<file path="src/rtl/adiabatic_pclk_seq_if.sv">
// Control and power-clock bundle for the adiabatic power-clock sequencer.
// en/stop_req are level requests sampled on every clk rising edge; stop_ack answers with a one-cycle pulse.
interface adiabatic_pclk_seq_if #(
    parameter int NSTAGE = 4,
    parameter int TICK_W = 8,
    parameter int CNT_W  = 16
);
    logic                  en;
    logic [TICK_W-1:0]     div;
    logic                  stop_req;
    logic                  busy;
    logic                  stop_ack;
    logic [2*NSTAGE-1:0]   phase;
    logic [NSTAGE-1:0]     pc_up;
    logic [NSTAGE-1:0]     pc_hi;
    logic [NSTAGE-1:0]     pc_dn;
    logic [CNT_W-1:0]      cycle_cnt;
    // Debug view: sequencer state (0 OFF, 1 FILL, 2 RUN, 3 DRAIN) and pending stop.
    logic [1:0]            dbg_state;
    logic                  dbg_stop_pend;

    modport master (
        output en, div, stop_req,
        input  busy, stop_ack, phase, pc_up, pc_hi, pc_dn, cycle_cnt, dbg_state, dbg_stop_pend
    );

    modport slave (
        input  en, div, stop_req,
        output busy, stop_ack, phase, pc_up, pc_hi, pc_dn, cycle_cnt, dbg_state, dbg_stop_pend
    );
endinterface

</file>
<file path="src/rtl/adiabatic_pclk_seq.sv">
// Four-phase trapezoidal power-clock sequencer: stage k lags stage k-1 by one phase,
// fills stage by stage on start and drains in wavefront order on stop.
module adiabatic_pclk_seq #(
    parameter int NSTAGE = 4,
    parameter int TICK_W = 8,
    parameter int CNT_W  = 16
) (
    input  logic                 clk,
    input  logic                 rst_n,
    adiabatic_pclk_seq_if.slave  bus
);
    typedef enum logic [1:0] {
        S_OFF   = 2'd0,
        S_FILL  = 2'd1,
        S_RUN   = 2'd2,
        S_DRAIN = 2'd3
    } state_t;

    state_t                state_q, state_d;
    logic [1:0]            gph_q, gph_d;
    logic [NSTAGE-1:0]     active_q, active_d;
    logic [TICK_W-1:0]     tick_q, tick_d;
    logic [TICK_W-1:0]     div_q, div_d;
    logic                  stop_pend_q, stop_pend_d;
    logic [CNT_W-1:0]      cnt_q, cnt_d;
    logic                  busy_q, busy_d;
    logic                  ack_q, ack_d;
    logic [2*NSTAGE-1:0]   phase_q, phase_d;
    logic [NSTAGE-1:0]     up_q, up_d;
    logic [NSTAGE-1:0]     hi_q, hi_d;
    logic [NSTAGE-1:0]     dn_q, dn_d;

    logic                  adv;
    logic [NSTAGE-1:0]     wrap_mask;
    logic [NSTAGE-1:0]     kill_mask;
    logic [NSTAGE-1:0]     fill_bit;
    logic [NSTAGE-1:0]     drain_act;
    logic [1:0]            ph;

    always_comb begin
        adv = (tick_q == div_q);
        wrap_mask = '0;
        for (int k = 0; k < NSTAGE; k++) begin
            wrap_mask[k] = active_q[k] && ((gph_q - 2'(k)) == 2'd0);
        end
        // A stage about to re-enter UP is dropped once its predecessor is gone (stage 0 has none).
        kill_mask = wrap_mask & ~{active_q[NSTAGE-2:0], 1'b0};
        fill_bit  = ~active_q & (active_q + NSTAGE'(1));
        drain_act = adv ? (active_q & ~kill_mask) : active_q;

        state_d     = state_q;
        gph_d       = gph_q;
        active_d    = active_q;
        tick_d      = tick_q;
        div_d       = div_q;
        stop_pend_d = stop_pend_q;
        cnt_d       = cnt_q;
        ack_d       = 1'b0;

        if (state_q != S_OFF) begin
            tick_d = adv ? '0 : tick_q + 1'b1;
            if (adv) begin
                gph_d = gph_q + 2'd1;
                if (active_q[0] && gph_q == 2'd3) cnt_d = cnt_q + 1'b1;
            end
        end

        case (state_q)
            S_OFF: begin
                if (bus.stop_req) begin
                    ack_d = 1'b1;
                end else if (bus.en) begin
                    state_d  = S_FILL;
                    div_d    = bus.div;
                    gph_d    = 2'd1;
                    active_d = NSTAGE'(1);
                    tick_d   = '0;
                    cnt_d    = '0;
                end
            end
            S_FILL, S_RUN: begin
                // The edge that sees the stop already applies drain rules: no new ramp ever starts.
                if (bus.stop_req || stop_pend_q) begin
                    active_d    = drain_act;
                    stop_pend_d = 1'b1;
                    state_d     = S_DRAIN;
                    if (drain_act == '0) begin
                        state_d     = S_OFF;
                        ack_d       = 1'b1;
                        stop_pend_d = 1'b0;
                    end
                end else if (state_q == S_FILL && adv) begin
                    active_d = active_q | fill_bit;
                    if (fill_bit[NSTAGE-1]) state_d = S_RUN;
                end
            end
            S_DRAIN: begin
                active_d = drain_act;
                if (drain_act == '0) begin
                    state_d     = S_OFF;
                    ack_d       = 1'b1;
                    stop_pend_d = 1'b0;
                end
            end
            default: state_d = S_OFF;
        endcase

        busy_d  = (state_d != S_OFF);
        phase_d = '0;
        up_d    = '0;
        hi_d    = '0;
        dn_d    = '0;
        ph      = 2'd0;
        for (int k = 0; k < NSTAGE; k++) begin
            ph = gph_d - 2'(k);
            if (active_d[k]) begin
                phase_d[2*k +: 2] = ph;
                up_d[k] = (ph == 2'd1);
                hi_d[k] = (ph == 2'd2);
                dn_d[k] = (ph == 2'd3);
            end
        end
    end

    always_ff @(posedge clk or negedge rst_n) begin
        if (!rst_n) begin
            state_q     <= S_OFF;
            gph_q       <= 2'd0;
            active_q    <= '0;
            tick_q      <= '0;
            div_q       <= '0;
            stop_pend_q <= 1'b0;
            cnt_q       <= '0;
            busy_q      <= 1'b0;
            ack_q       <= 1'b0;
            phase_q     <= '0;
            up_q        <= '0;
            hi_q        <= '0;
            dn_q        <= '0;
        end else begin
            state_q     <= state_d;
            gph_q       <= gph_d;
            active_q    <= active_d;
            tick_q      <= tick_d;
            div_q       <= div_d;
            stop_pend_q <= stop_pend_d;
            cnt_q       <= cnt_d;
            busy_q      <= busy_d;
            ack_q       <= ack_d;
            phase_q     <= phase_d;
            up_q        <= up_d;
            hi_q        <= hi_d;
            dn_q        <= dn_d;
        end
    end

    assign bus.busy          = busy_q;
    assign bus.stop_ack      = ack_q;
    assign bus.phase         = phase_q;
    assign bus.pc_up         = up_q;
    assign bus.pc_hi         = hi_q;
    assign bus.pc_dn         = dn_q;
    assign bus.cycle_cnt     = cnt_q;
    assign bus.dbg_state     = state_q;
    assign bus.dbg_stop_pend = stop_pend_q;
endmodule
</file>
<file path="src/flat_wrapper.sv">
// flat-port wrapper written by rule: the top's interface ports become plain ports
module adiabatic_pclk_seq_flat 
#(
    parameter int NSTAGE = 4,
    parameter int TICK_W = 8,
    parameter int CNT_W  = 16
)
  (clk, rst_n, bus_en, bus_div, bus_stop_req, bus_busy, bus_stop_ack, bus_phase, bus_pc_up, bus_pc_hi, bus_pc_dn, bus_cycle_cnt, bus_dbg_state, bus_dbg_stop_pend);
  adiabatic_pclk_seq_if #(.NSTAGE(NSTAGE), .TICK_W(TICK_W), .CNT_W(CNT_W)) bus_i ();
  input  logic clk;
  input  logic rst_n;
  input wire logic [$bits(bus_i.en)-1:0] bus_en;
  input wire logic [$bits(bus_i.div)-1:0] bus_div;
  input wire logic [$bits(bus_i.stop_req)-1:0] bus_stop_req;
  output wire logic [$bits(bus_i.busy)-1:0] bus_busy;
  output wire logic [$bits(bus_i.stop_ack)-1:0] bus_stop_ack;
  output wire logic [$bits(bus_i.phase)-1:0] bus_phase;
  output wire logic [$bits(bus_i.pc_up)-1:0] bus_pc_up;
  output wire logic [$bits(bus_i.pc_hi)-1:0] bus_pc_hi;
  output wire logic [$bits(bus_i.pc_dn)-1:0] bus_pc_dn;
  output wire logic [$bits(bus_i.cycle_cnt)-1:0] bus_cycle_cnt;
  output wire logic [$bits(bus_i.dbg_state)-1:0] bus_dbg_state;
  output wire logic [$bits(bus_i.dbg_stop_pend)-1:0] bus_dbg_stop_pend;
  assign bus_i.en = bus_en;
  assign bus_i.div = bus_div;
  assign bus_i.stop_req = bus_stop_req;
  assign bus_busy = bus_i.busy;
  assign bus_stop_ack = bus_i.stop_ack;
  assign bus_phase = bus_i.phase;
  assign bus_pc_up = bus_i.pc_up;
  assign bus_pc_hi = bus_i.pc_hi;
  assign bus_pc_dn = bus_i.pc_dn;
  assign bus_cycle_cnt = bus_i.cycle_cnt;
  assign bus_dbg_state = bus_i.dbg_state;
  assign bus_dbg_stop_pend = bus_i.dbg_stop_pend;
  adiabatic_pclk_seq #(.NSTAGE(NSTAGE), .TICK_W(TICK_W), .CNT_W(CNT_W)) u_core (.clk(clk), .rst_n(rst_n), .bus(bus_i));
endmodule
</file>
<file path="config.mk">
export PLATFORM = ihp-sg13g2
export DESIGN_NAME = adiabatic_pclk_seq_flat
export DESIGN_NICKNAME = d
export VERILOG_FILES = /design/src/rtl/adiabatic_pclk_seq_if.sv /design/src/rtl/adiabatic_pclk_seq.sv /design/src/flat_wrapper.sv
export SDC_FILE = /design/constraint.sdc
export NUM_CORES = 1
export LEC_CHECK = 0
export BUFFER_PORTS_ARGS = -buffer_cell sg13g2_buf_4
export CAP_MARGIN = 20
export CORE_MARGIN = 18
export CORE_UTILIZATION = 25
export DETAILED_ROUTE_END_ITERATION = 10
export PLACE_DENSITY = 0.49
export SETUP_SLACK_MARGIN = 0.1
export SLEW_MARGIN = 20
export SYNTH_ARGS = -nofsm -noshare
export SYNTH_HDL_FRONTEND = slang
export SYNTH_SLANG_ARGS = --single-unit
</file>
<file path="constraint.sdc">
create_clock -name clk -period 1.68 [get_ports clk]
set_clock_uncertainty 0.1 [all_clocks]
set_input_delay 0.084 -clock clk [delete_from_list [all_inputs] [get_ports clk]]
set_output_delay 0.084 -clock clk [all_outputs]
set_load 0.01 [all_outputs]
</file>
==> flow_metrics.tcl, run 1 <==
set metrics [dict create \
    status "finished with violations" \
    violations "fanout limit" \
    critPathSlowestCell "nor4_2" \
    rsz0062_at_grt "yes" \
    synth_top_area_cell "dfrbpq_1" \
    final.min_clock_period_ns 1.49 \
    hold_viol 0 \
    drv_fanout 1 \
    fmax_mhz 671 \
    antenna_found_initial 0 \
    grt_util_all_layers_pct 4.66 \
    startpoint_type "flip-flop" \
    period_share_pct 88.7 \
    fillers 1364 \
    netlist-cell-type-count 31 \
    synthTopCellsByCount "dfrbpq_1 (63), o21ai_1 (26), nor2_1 (25)" \
    drt_iter0_drc 118 \
    synth_area_leaders "dfrbpq_1 (57%), mux2_1 (5.3%), o21ai_1 (4.3%)" \
    synth_top_area_share_pct 56.6 \
    drive_gt1_share_pct 20.8 \
    synth_flop_cell "dfrbpq_1" \
    regArea_um2 3090 \
    synth_cells 301 \
    metal2_length_um 5720 \
    finalSetupTns_ns 0 \
    dr_wl_metal3_um 5330 \
    wire_per_inst_um 26.4 \
    routabilityCongestion 0.495 \
    routed_wl_um 11200 \
    cp-end-kind "flip-flop" \
    setup_viol 0 \
    detail-route-antenna-nets 0 \
    finish.net_count 437 \
    vias_per_cell 5.96 \
    cap_violations 0 \
    drc 0 \
    vias 2526 \
    die_x_um 184 \
    io_buffers 52 \
    die_y_um 184 \
    yosysMostFrequentCell "dfrbpq_1" \
    slew_headroom_pct 86.5 \
    worst_path_largest_cell_delay_ns 0.24 \
    ir_worst_vdd_mv 6.01 \
    crit_required_ns 1.75 \
    ys_ff_latch 63 \
    grt_pass1_wl_um 17500 \
    hp-class "input pin to flip-flop" \
    synthesis.nets 313 \
    power_mw 5.44 \
    cts_tree "done" \
    syn_avg_cell_area_um2 18.1 \
    taps 0 \
    power.density_nw_per_um2 727 \
    grt_start_max_net_pins 17 \
    cts_made_buffers 17 \
    worstPathArrival_ns 1.56 \
    ioPinCount 53 \
    multi_input_area_um2 2200 \
    clk_pin_slew_ns 0.03 \
    clk_latency_ns 0.29 \
    crit_chain "xnor2_1 -> nand4_1 -> buf_2 -> or2_2 -> nor4_2 -> nand3_1 -> mux2_1" \
    yosysWarnings 1 \
    grt_overflow 0 \
    cts_sinks 63 \
    critPathTopFamily "simple AND/OR/NAND/NOR gates" \
    critPathBufInv 1 \
    grt_pass1_vias 2642 \
    leakage_nw 908 \
    initial_utilization_pct 25.8 \
    syn2layout_area_growth_pct 37.3 \
    crit_fanout 5 \
    die_area_um2 33700 \
    hpwl_um 8770 \
    clockRootBuffer "buf_8" \
    clk_path_buf_depth 2 \
    htree_levels 4 \
    worst_pin_slew_ns 0.339 \
    drt_pass1_iterations 4 \
    fp-row-count 38 \
    n_antenna_cell 0 \
    slew_viol_final 0 \
    netlist_area_um2 5450 \
    wl_metal4_um 140 \
    yosysSeqAreaShare_pct 56.6 \
    fp.coreArea_um2 21200 \
    path_class "flip-flop to flip-flop" \
]
[what timing repair did]
action                                  4_1_cts  5_1_grt
pin swaps                                     1        6
gates cloned                                  0        0
gates resized for setup                       0        5
endpoints found under the setup margin        4       31
hold endpoints to repair                     11        0
setup buffers                                 1        4
hold buffers                                 10        0
[per-layer routing]
layer / up-vias / part of all wire (%) / GRT usage, %
Metal4: 0 / 1.3 / 0
Metal2: 1135 / 51 / 10.9
Metal3: 44 / 48 / 8.02
Metal5: - / 0 / 0
Metal1: 1347 / - / -
[final cells by class]
type / instances / area share [%]
Clock inverter: 1 / 0.0727
Inverter: 23 / 1.67
Sequential cell: 63 / 41.2
Clock buffer: 17 / 10.0
Timing Repair Buffer: 112 / 17.7
Multi-Input combinational cell: 208 / 29.3
[final timing paths]
kind,slack (ns),from,cells after the start,end
min reg2reg,0.22,u_core.div_q[6],1,u_core.div_q[6]
max reg2reg,0.19,u_core.tick_q[3],7,u_core.bus.cycle_cnt[10]
min in group asynchronous,0.28,rst_n,2,u_core.bus.dbg_stop_pend
max,0.19,u_core.tick_q[3],7,u_core.bus.cycle_cnt[10]
max in group asynchronous,0.68,rst_n,4,u_core.bus.phase[3]
min,0.19,bus_en,6,u_core.bus.dbg_state[0]
[placed cells by master, fill, tap and decap left out, types with 2 or more instances in the layout]
| cell type | n |
|---|---|
| a21o_1 | 6 |
| a21oi_1 | 12 |
| a221oi_1 | 4 |
| a22oi_1 | 6 |
| and2_1 | 13 |
| and3_1 | 5 |
| buf_1 | 40 |
| buf_16 | 16 |
| buf_2 | 7 |
| buf_4 | 54 |
| buf_8 | 2 |
| dfrbpq_1 | 63 |
| dlygate4sd3_1 | 10 |
| inv_1 | 24 |
| mux2_1 | 16 |
| mux2_2 | 2 |
| nand2_1 | 20 |
| nand3_1 | 10 |
| nand4_1 | 13 |
| nor2_1 | 25 |
| nor2_2 | 3 |
| nor2b_1 | 13 |
| nor3_1 | 5 |
| nor4_1 | 3 |
| nor4_2 | 2 |
| o21ai_1 | 26 |
| or2_1 | 4 |
| or3_1 | 4 |
| xnor2_1 | 10 |
[state kept, by name, summed over array words and instances, names as in the netlist]
signal                    flops
u_core.bus.cycle_cnt         16
u_core.gph_q                  2
u_core.bus.pc_hi              4
u_core.bus.pc_up              4
u_core.tick_q                 8
u_core.bus.dbg_state          2
u_core.bus.dbg_stop_pend      1
u_core.bus.stop_ack           1
u_core.bus.pc_dn              4
u_core.active_q               4
u_core.bus.busy               1
u_core.bus.phase              8
u_core.div_q                  8
[power by group]
group / total, mW / switching (mW) / internal, mW
clock: 1.95 / 0.523 / 1.42
combinational: 0.951 / 0.453 / 0.498
sequential: 2.55 / 0.115 / 2.43
[worst reg2reg max path: stages (launching register included)]
cell	delay [ns]
dfrbpq_1	0.21
xnor2_1	0.11
nand4_1	0.12
buf_2	0.13
or2_2	0.17
nor4_2	0.24
nand3_1	0.14
mux2_1	0.15
[logic make-up after synthesis]
group                     after synthesis  share of synthesized area (%)
xor gates and xnor gates               10                           2.66
muxes                                  18                           6.05
buffers and inverters                  30                           3.33
AOI/OAI and AO/OA                      54                           9.98
DFF                                    63                           56.6
and+or+nand+nor                       126                           21.4
[through the flow]
stage               cells  hold WS, ns  area [µm²]  util (%)  setup slack [ns]
floorplan             301       0.0810        5450         -             0.127
global placement      391        0.178        6500      30.7            0.0873
detailed placement    391        0.179        6500      30.7            0.0576
CTS                   420        0.173        7430      35.1             0.101
global route          424        0.208        7490      35.4            0.0783
finish                424        0.189        7490      35.4             0.191
Note: power is estimated with default switching activity, not from simulation.
==> run 2: changes to the inputs <==
Settings changed: REMOVE_ABC_BUFFERS set to 1.
==> run 2 against run 1 <==
  * The flow still finishes with violations (fanout limit)
  * Register-to-register slack gained 0.04 ns
  * Power grew 0.32%
  * Largest cell class unchanged
  * Clock power is essentially flat
  * Design area grew 0.78%
  * First-iteration DRC count shrank 5.1%
  * Sequential power is essentially flat
  * Core utilization grew 0.27 points
  * Routed wire length grew 0.63%
  * Non-clock buffer count grew 7
==> flow_metrics.tcl, run 2 (synthesis results as in run 1) <==
set metrics [dict create \
    status "finished with violations" \
    violations "fanout limit" \
    period_share_pct 86.5 \
    cap_violations 0 \
    slew_headroom_pct 90.3 \
    drive_gt1_share_pct 21.3 \
    reg2reg_depth 8 \
    final_util_pct 35.7 \
    die_x_um 184 \
    cp-end-kind "flip-flop" \
    hold_viol 0 \
    finalSetupTns_ns 0 \
    metal2_length_um 5950 \
    htree_levels 4 \
    rsz0062_at_grt "yes" \
    final.min_clock_period_ns 1.45 \
    cts_made_buffers 17 \
    leakage_nw 907 \
    cts_tree "done" \
    grt_pass1_wl_um 17700 \
    vias 2558 \
    routed_wl_um 11300 \
    drt_iter0_drc 112 \
    grt_util_all_layers_pct 4.68 \
    drv_fanout 1 \
    clk_pin_slew_ns 0.03 \
    setup_ws_ns 0.227 \
    grt_start_max_net_pins 17 \
    die_y_um 184 \
    place_area_um2 6550 \
    holdPathEnd "u_core.bus.busy" \
    final_common_cell "dfrbpq_1" \
    path_class "flip-flop to flip-flop" \
    fmax_mhz 688 \
    drt_pass1_iterations 4 \
    clk_latency_ns 0.29 \
    fin_area_um2 7550 \
    min_from "bus_en" \
    reg2reg_slack_ns 0.23 \
    worst_pin_slew_ns 0.242 \
    slew_viol_final 0 \
    ir_worst_vdd_mv 12.2 \
    crit_fanout 6 \
    n_antenna_cell 0 \
    hp-class "input pin to flip-flop" \
    hpwl_um 8610 \
    ioPinCount 53 \
    routabilityCongestion 0.476 \
    largest_reg_flops 16 \
    syn2layout_area_growth_pct 38.4 \
    finish.net_count 444 \
    cts_sinks 63 \
    wire_per_inst_um 26.1 \
    crit_required_ns 1.75 \
    worstPathArrival_ns 1.52 \
    clockRootBuffer "buf_8" \
    taps 0 \
    wl_metal4_um 407 \
    die_area_um2 33700 \
    grt_pass1_vias 2672 \
    fp.coreArea_um2 21200 \
    min_path_cells 4 \
    fp-row-count 38 \
    dr_wl_metal3_um 4900 \
    clk_path_buf_depth 2 \
    initial_utilization_pct 25.8 \
    vias_per_cell 5.94 \
    power.density_nw_per_um2 724 \
    antenna_found_initial 0 \
    layout_common_cells "dfrbpq_1 (63), buf_4 (54), buf_1 (46)" \
    io_buffers 52 \
    reg2reg_to "u_core.bus.pc_up[0]" \
    pre_cts_ws_ns 0.102 \
    grt_overflow 0 \
    startpoint_type "flip-flop" \
    drc 0 \
    setup_viol 0 \
    detail-route-antenna-nets 0 \
    reg2reg_from "u_core.tick_q[7]" \
]
run 2: layout make-up:
| class | instances | area [µm²] |
|---|---|---|
| inverters | 23 | 125 |
| clock buffers | 17 | 749 |
| fillers | 1347 | 13600 |
| flip-flops and latches | 63 | 3090 |
| clock inverters | 1 | 5.44 |
| multi-input cells | 208 | 2200 |
| repair buffers | 119 | 1380 |
run 2: stage by stage:
step / hold slack [ns] / total power [mW] / std cells
3_3_place_gp: 0.180 / 3.52 / 398
4_1_cts: 0.170 / 5.53 / 427
2_1_floorplan: 0.0810 / 3.00 / 294
5_1_grt: 0.127 / 5.71 / 431
6_report: 0.126 / 5.46 / 431
3_5_place_dp: 0.180 / 3.52 / 398
run 2: what timing repair did:
item	in CTS	in global routing
setup endpoints to repair	4	37
hold buffers	10	0
pin swaps	2	6
resized for setup	0	9
setup buffers	1	4
hold endpoints to repair	11	0
run 2: power breakdown:
group          internal [mW]  switching [mW]  total, mW
Clock                   1.42           0.538       1.96
Sequential              2.43           0.108       2.54
Combinational          0.500           0.460      0.961
Total                   4.36            1.11       5.46
run 2: worst max path at each step:
stage                             from                  endpoint  slack (ns)  depth (start not counted)
6_report              u_core.tick_q[7]       u_core.bus.pc_up[0]        0.23                          8
5_1_grt               u_core.tick_q[2]  u_core.bus.cycle_cnt[15]        0.08                          9
4_1_cts               u_core.tick_q[5]  u_core.bus.dbg_stop_pend        0.10                          8
3_5_place_dp          u_core.tick_q[5]  u_core.bus.dbg_stop_pend        0.10                          8
3_3_place_gp          u_core.tick_q[5]           u_core.bus.busy        0.09                          7
2_1_floorplan  u_core.bus.cycle_cnt[1]  u_core.bus.cycle_cnt[15]        0.13                          6
run 2: critical path, stage by stage, from the launching register on:
cell      delay, ns
dfrbpq_1       0.20
xnor2_1        0.10
nand4_1        0.13
buf_2          0.13
or2_2          0.18
or4_1          0.20
a22oi_1        0.14
buf_8          0.12
nor4_1         0.04
run 2: metal layers:
layer / vias to the layer above / share of wire, % / track usage (%)
Metal2: 1137 / 53 / 11.6
Metal3: 64 / 44 / 7.51
Metal4: 0 / 3.6 / 0.133
Metal1: 1357 / - / -
Metal5: - / 0 / 0
